`src/rtl/video_pkg.sv`:
```
// Shared definitions for the video source path: FSM encoding and default stream geometry.
package video_pkg;

  localparam int VIDEO_PIX_W   = 8;
  localparam int VIDEO_N_PIXEL = 480000;

  localparam logic [1:0] VSM_IDLE   = 2'd0;
  localparam logic [1:0] VSM_START  = 2'd1;
  localparam logic [1:0] VSM_STREAM = 2'd2;
  localparam logic [1:0] VSM_DONE   = 2'd3;

  typedef enum logic [1:0] {
    ST_IDLE   = VSM_IDLE,
    ST_START  = VSM_START,
    ST_STREAM = VSM_STREAM,
    ST_DONE   = VSM_DONE
  } vsm_state_t;

endpackage

```
`src/rtl/sync2.sv`:
```
// Two-flop synchroniser for slow asynchronous inputs such as DIP switches.
module sync2 #(
  parameter int W = 1
) (
  input  logic         clk_10M,
  input  logic         reset,
  input  logic [W-1:0] d,
  output logic [W-1:0] q
);

  logic [W-1:0] meta;

  always_ff @(posedge clk_10M) begin
    if (reset) begin
      meta <= '0;
      q    <= '0;
    end else begin
      meta <= d;
      q    <= meta;
    end
  end

endmodule

```
`src/rtl/video_source_mux.sv`:
```
// N-way pixel source selector; the source is latched per frame so a frame never mixes sources.
//
//   state  | meaning
//   IDLE   | no source active; waits for frame_start, then latches the synced select
//   START  | start request to the latched source; waits for that source's ack
//   STREAM | combinational pass-through of the latched source, counting handshakes
//   DONE   | single cycle; frame counted on exit
module video_source_mux
  import video_pkg::*;
#(
  parameter int N_SRC   = 4,
  parameter int SEL_W   = 2,
  parameter int PIX_W   = VIDEO_PIX_W,
  parameter int N_PIXEL = VIDEO_N_PIXEL,
  parameter int CNT_W   = 19
) (
  input  logic                     clk_10M,
  input  logic                     reset,
  input  logic [SEL_W-1:0]         sel,
  input  logic                     frame_start,
  output logic                     frame_start_ack,
  output logic [N_SRC-1:0]         src_start,
  input  logic [N_SRC-1:0]         src_start_ack,
  input  logic [N_SRC-1:0]         src_valid,
  input  logic [N_SRC*PIX_W-1:0]   src_pixel,
  output logic [N_SRC-1:0]         src_ready,
  output logic                     out_valid,
  output logic [PIX_W-1:0]         out_pixel,
  input  logic                     out_ready,
  output logic [SEL_W-1:0]         active_src,
  output logic [7:0]               frame_count,
  output logic                     switch_pending,
  output logic                     sel_error
);

  localparam logic [31:0]      N_SRC_U  = N_SRC;
  localparam logic [CNT_W-1:0] LAST_PIX = CNT_W'(N_PIXEL - 1);

  logic [SEL_W-1:0] sel_s;
  logic             sel_oob;
  vsm_state_t       state, state_nxt;
  logic [CNT_W-1:0] pix_cnt;
  logic [N_SRC-1:0] active_onehot;
  logic             act_valid, act_ack, handshake, last_pix;
  logic [PIX_W-1:0] act_pixel;

  sync2 #(.W(SEL_W)) u_sel_sync (
    .clk_10M (clk_10M),
    .reset   (reset),
    .d       (sel),
    .q       (sel_s)
  );

  assign sel_oob        = 32'(sel_s) >= N_SRC_U;
  assign sel_error      = sel_oob;
  assign switch_pending = (sel_s != active_src);

  assign active_onehot = {{(N_SRC-1){1'b0}}, 1'b1} << active_src;
  assign act_valid     = src_valid[active_src];
  assign act_ack       = src_start_ack[active_src];
  assign act_pixel     = src_pixel[active_src*PIX_W +: PIX_W];
  assign handshake     = act_valid & out_ready;
  assign last_pix      = (pix_cnt == LAST_PIX);

  always_comb begin
    state_nxt = state;
    src_start = '0;
    src_ready = '0;
    out_valid = 1'b0;
    out_pixel = '0;
    case (state)
      ST_IDLE: begin
        if (frame_start) state_nxt = ST_START;
      end
      ST_START: begin
        src_start = active_onehot;
        if (act_ack) state_nxt = ST_STREAM;
      end
      ST_STREAM: begin
        out_valid = act_valid;
        out_pixel = act_pixel;
        src_ready = active_onehot & {N_SRC{out_ready}};
        if (handshake && last_pix) state_nxt = ST_DONE;
      end
      ST_DONE: state_nxt = ST_IDLE;
      default: state_nxt = ST_IDLE;
    endcase
  end

  always_ff @(posedge clk_10M) begin
    if (reset) begin
      state           <= ST_IDLE;
      active_src      <= '0;
      pix_cnt         <= '0;
      frame_count     <= '0;
      frame_start_ack <= 1'b0;
    end else begin
      state           <= state_nxt;
      frame_start_ack <= (state == ST_START) && act_ack;
      // Out-of-range selections fall back to source 0 rather than an unconnected index.
      if (state == ST_IDLE && frame_start)
        active_src <= sel_oob ? '0 : sel_s;
      if (state == ST_START && act_ack)
        pix_cnt <= '0;
      else if (state == ST_STREAM && handshake)
        pix_cnt <= last_pix ? '0 : pix_cnt + CNT_W'(1);
      if (state == ST_DONE)
        frame_count <= frame_count + 8'd1;
    end
  end

endmodule

```
`config.mk`:
```
export PLATFORM = asap7
export DESIGN_NAME = video_source_mux
export DESIGN_NICKNAME = d
export VERILOG_FILES = /design/src/rtl/video_pkg.sv /design/src/rtl/sync2.sv /design/src/rtl/video_source_mux.sv
export SDC_FILE = /design/constraint.sdc
export NUM_CORES = 1
export LEC_CHECK = 0
export ABC_AREA = 1
export BUFFER_PORTS_ARGS = -buffer_cell BUFx2_ASAP7_75t_R
export CORE_MARGIN = 0.75
export CORE_UTILIZATION = 35
export CORNER = TC
export CTS_CLUSTER_SIZE = 24
export DETAILED_ROUTE_END_ITERATION = 12
export GPL_ROUTABILITY_DRIVEN = 0
export HOLD_SLACK_MARGIN = 2.0
export PLACE_DENSITY = 0.63
export SLEW_MARGIN = 20
export SYNTH_ARGS = -nofsm -noshare
export SYNTH_HDL_FRONTEND = slang
export SYNTH_HIERARCHICAL = 1
export SYNTH_MINIMUM_KEEP_SIZE = 0
export SYNTH_SLANG_ARGS = --single-unit
```
`constraint.sdc`:
```
# times in ps, capacitances in fF
create_clock -name clk_10M -period 560 [get_ports clk_10M]
set_input_delay 84 -clock clk_10M [delete_from_list [all_inputs] [get_ports clk_10M]]
set_output_delay 84 -clock clk_10M [all_outputs]
set_load 1 [all_outputs]
```
After elaboration in Yosys (flattened, before gate mapping)
Index checks and enable logic that the tools add are counted.
- flip-flop bits (word level): 36
- bits of input ports: 46
- output and inout port bits: 30
- logic and storage cells: 42
- add/sub/neg operators: 2
- magnitude comparators: 1
- equality and inequality tests: 8
- shifts and indexed selects: 2
- multiplexer cells: 13
- bitwise operators: 2
- reductions and logical operators: 7
- operators with widths (kind ; count):
    $shiftx 32x6->8 ; 1
    $add 19x1->19 const B ; 1
    $eq 19x19->1 const B ; 1
    $mux 19 ; 1
    $add 8x1->8 const B ; 1
    $mux 4 ; 2
    $mux 8 ; 1
    $pmux 2 s4 ; 1
    $mux 2 ; 3
    $ne 2x2->1 const B ; 3
    $and 4x4->4 ; 1
    $bmux 1 s2 ; 2
    $eq 2x2->1 const B ; 2
    $logic_and 1x1->1 ; 4
    $shl 1x2->4 const A ; 1
    $lt 2x3->1 const B ; 1
    $mux 1 ; 3
    $reduce_and 3->1 ; 1
    $eq 2x1->1 const B ; 1
    $logic_not 2->1 ; 1
    $ne 2x2->1 ; 1
    $reduce_or 2->1 ; 1
    $and 1x1->1 ; 1

Depth between registers and ports, before layout
- word-level depth: 6
- depth in mapped cells: 9
- gate-level depth less buffers: 9

Hierarchy
The synthesis kept the hierarchy.
- by module, submodules not included (module ; times used ; cells each ; area an instance (µm²) ; sequential area each (µm²)):
    video_source_mux ; 1 ; 278 ; 32.557 ; 9.331
    sync2 ; 1 ; 12 ; 1.691 ; 1.166

Worst setup path before layout
OpenSTA, ideal clock, no wires.
- path type: reg-to-reg
- from: register active_src[0]
- to: register pix_cnt[12]
- setup time: 21.2 ps
- arrival: 275.9 ps
- required time: 538.8 ps
- setup slack: 262.9 ps
- stages on the path, launching flop included: 9
- path buffers: 1
- clock period less this slack: 297.1 ps
- cell sequence: DFFHQNx1 -> BUFx6f -> NAND2x2 -> AOI21x1 -> OAI21x1 -> NOR2x2 -> AOI21x1 -> INVx3 -> NOR3x1
- cells in the longest elaborated chain, start to end: 4
- elaborated cells between the ends (all ways): 8
- classes of those cells: mux (4); bitwise (1); reduce/logical (3)
- ends and longest elaborated chain (element ; line ; text):
    start, declared ; video_source_mux.sv:30 ; output logic [SEL_W-1:0] active_src,
    start signal, assigned ; video_source_mux.sv:102 ; active_src <= sel_oob ? '0 : sel_s;
    $bmux 1 s2, on equally long branches ; video_source_mux.sv:59, video_source_mux.sv:60 ;
    $mux 1, on equally long branches ; video_source_mux.sv:59, video_source_mux.sv:60 ;
    $and 1x1->1 or $logic_and 1x1->1 (tied branches) ; video_source_mux.sv:62, video_source_mux.sv:103 ;
    $logic_and 1x1->1 or $reduce_or 2->1 (tied branches) ; n/a ;
    end signal, assigned ; video_source_mux.sv:106 ; pix_cnt <= last_pix ? '0 : pix_cnt + CNT_W'(1);
    end, declared ; video_source_mux.sv:42 ; logic [CNT_W-1:0] pix_cnt;
Parallel ways exist; a longest one is shown, timed or not. The select of a mux whose other input is x is not followed.
A chain may end at the register's enable or synchronous reset.

Worst setup path in the final report
- from: register active_src[0]
- to: output port out_pixel[5]
- cells in the longest elaborated chain, start to end: 2
- ends and longest elaborated chain (element ; line ; text):
    $shiftx 32x6->8 ; video_source_mux.sv:61 ; assign act_pixel = src_pixel[active_src*PIX_W +: PIX_W];
    $mux 8 ; video_source_mux.sv:71 ; case (state)
    end, declared ; video_source_mux.sv:28 ; output logic [PIX_W-1:0] out_pixel,
No other way between the ends.

==> flow_summary_export.csv <==
group,metric,value,unit
timing,post-route-period-util,0.724,
setup_path,startpoint,"active_src[0]",
timing,fmax,2470,MHz
cts,clk_pin_slew,36,ps
routing,wl_m4,96,um
final_layout,drive_gt1_frac,0.312,
timing,tns,0,ps
final_layout,final_common_cell,"BUFx2",
placed_design,dp_hpwl,546,um
synth,synth_area,34.2,um^2
timing,fin_skew,4.40,ps
timing,rsz0062_at_grt,"false",
synth,synthArstFlopShare,0,
die,coreArea,96.1,um^2
final_layout,syn2layout_area_growth,23.1,%
global_route,grt_pass1_vias,2452,
routing,wl,648,um
timing,setup_violations,0,
global_route,grt_pass1_wl,1.03,mm
synth,synth-compound-area-share,0.229,
synth,synth_comb_area_leader,"simple AND/OR/NAND/NOR gates",
routing,wl_m3,294,um
job,maxCapViolCount,0,
power,finalPower,0.174,mW
cts,ctsResizeCount,0,
cts,clock_path_buffers,2,
cts,cts_num_sinks,36,
synth,synth-simple-area-share,0.371,
die,die_w,11.4,um
power,power_frac_clock,0.357,
routing,dr.max_layer_used,"M5",
die,io_pins,76,
synth,yosys_warnings,33,
cts,postCtsSetupRepairBufs,0,
global_route,gr-total-overflow,0,
power,pwr-share-seq,0.461,
global_route,track_usage,0.0611,
power,power.density,4120,mW/mm^2
die,die_h,11.4,um
routing,viasPerCell,5.87,
die,start_util,0.357,
timing,whs,41.5,ps
synth,synth_xor_xnor_area_share,0.0140,
final_layout,utilization,0.439,
routing,num_vias,2564,
timing,worstMarginPinSlew,131,ps
synth,yosysUniqueCellTypes,27,
power,p_int,0.127,mW
synth,seq_area_frac_synth,0.307,
setup_path,r2r-start,"active_src[0]",
timing,slew_headroom,0.592,
global_route,grt_max_degree,15,
routing,wire_per_inst,1.48,um
hold_path,hold_start,"sel[1]",
synth,synth_fp_nets,336,
setup_path,critPathCaptureType,"output pin",
die,die_area,130,um^2
power,p_comb_frac,0.182,
run_status,status,"complete, no violations",
power,leakage,34.8,nW
routing,drt_first_pass_iters,3,
power,ir_worst_vdd,1.52,mV
routing,drc,0,
power,swShare,0.269,
setup_path,crit_type,"flip-flop to output pin",
final_layout,diodes,0,
cts,cts_htree_levels,2,
placed_design,numPortBuffers,74,
setup_path,cp.required,476,ps
routing,first_iter_violations,67,
power,switchingPower,0.0467,mW
synth,synth_cells,290,
final_layout,nets,410,
cts,clkLatencyLatePin,53,ps
synth,ys_ff_latch,36,
cts,ctsHoldBuffers,0,
routing,wl_m2,242,um
synth,synth_fa_ha_area_frac,0,
cts,numCtsBuffers,5,
timing,hold_violations,0,
cts,cts_tree,"done",
timing,finalCriticalPeriod,405,ps
cts,cts_root_buf,"BUFx2",
synth,synth_ff_type,"DFFHQNx1",
die,rows,36,
setup_path,cp_max_fo,12,
setup_path,arrival,321,ps
routing,ant_nets,0,
timing,drv_slew,0,
hold_path,hp-class,"input pin to flip-flop",
final_layout,n_fill_cell,504,
final_layout,final_cell_mix,"BUFx2 (79), INVx1 (41), NOR2x1 (37)",
setup_path,start_kind,"flip-flop",
synth,syn_area_per_cell,0.118,um^2
[layer usage]
metal	global-route usage	vias up
M5	0.0153	0
M6	0	0
M1	-	1105
M7	0	-
M4	0.0230	29
M3	0.125	139
M2	0.133	1291
[through the flow]
step | std cells | setup slack (ps) | instance area (um^2)
after floorplan | 290 | 263 | 34.2
after global placement | 429 | 192 | 41.1
after detailed placement | 429 | 186 | 41.1
after CTS | 437 | 153 | 42.2
after global routing | 437 | 142 | 42.2
final | 437 | 155 | 42.2
[flip-flops by register name (all words and copies together), names as in the netlist]
signal	count
u_sel_sync/q	2
state	2
u_sel_sync/meta	2
pix_cnt	19
frame_count	8
active_src	2
frame_start_ack	1
[cells in the mapped netlist (3+ instances only)]
cell,number,area share
OA21x2,9,0.027
NAND3x1,5,0.023
NAND2x1,34,0.087
AO22x1,16,0.061
AND3x1,24,0.061
AO21x1,7,0.018
AND4x1,5,0.015
OAI21x1,11,0.037
DFFHQNx1,36,0.31
AOI21x1,20,0.068
INVx1,41,0.052
NOR3x1,5,0.023
OR3x1,5,0.013
INVx3,3,0.0064
NOR2x1,37,0.095
NOR2x2,3,0.013
AND2x2,9,0.023
BUFx2,5,0.011
XOR2x2,3,0.014
[worst max-delay path, cell delays in order, from the launching register on]
cell	delay, ps
DFFHQNx1	106
INVx3	37
NOR2x1	36
AO22x1	41
OA21x2	24
BUFx2	19
[layout make-up]
| class | count | area (um^2) | share of cell area |
|---|---|---|---|
| Tie cell | 1 | 0.0437 | 0.00104 |
| Multi-Input combinational cell | 202 | 21.0 | 0.499 |
| Clock buffer | 7 | 1.01 | 0.0239 |
| Timing Repair Buffer | 74 | 5.39 | 0.128 |
| Inverter | 44 | 2.01 | 0.0477 |
| Clock inverter | 1 | 0.0729 | 0.00173 |
| Tap cell | 72 | 2.10 | 0.0498 |
| Sequential cell | 36 | 10.5 | 0.249 |
[cells by family (layout without fill, tap and decap cells)]
| logic type | Yosys count | in the layout |
|---|---|---|
| AO/OA/AOI/OAI | 67 | 67 |
| other | 1 | 1 |
| flip-flops | 36 | 36 |
| buffers and inverters | 51 | 126 |
| AND/OR/NAND/NOR | 132 | 132 |
| XOR/XNOR | 3 | 3 |
[power by group through the flow]
stage          Sequential [mW]  Combinational (mW)  Clock (mW)
2_1_floorplan           0.0817              0.0245           0
3_3_place_gp            0.0836              0.0317           0
3_5_place_dp            0.0837              0.0318           0
4_1_cts                 0.0802              0.0319      0.0634
5_1_grt                 0.0803              0.0333      0.0653
6_report                0.0802              0.0316      0.0621
[worst paths after layout]
path | slack, ps | to | depth (start not counted)
max reg2reg | 183 | pix_cnt[12] | 8
max | 155 | out_pixel[5] | 5
min reg2reg | 44 | u_sel_sync/q[0] | 1
min | 42 | u_sel_sync/meta[1] | 3
No activity file was read; power rests on OpenSTA's default activity.
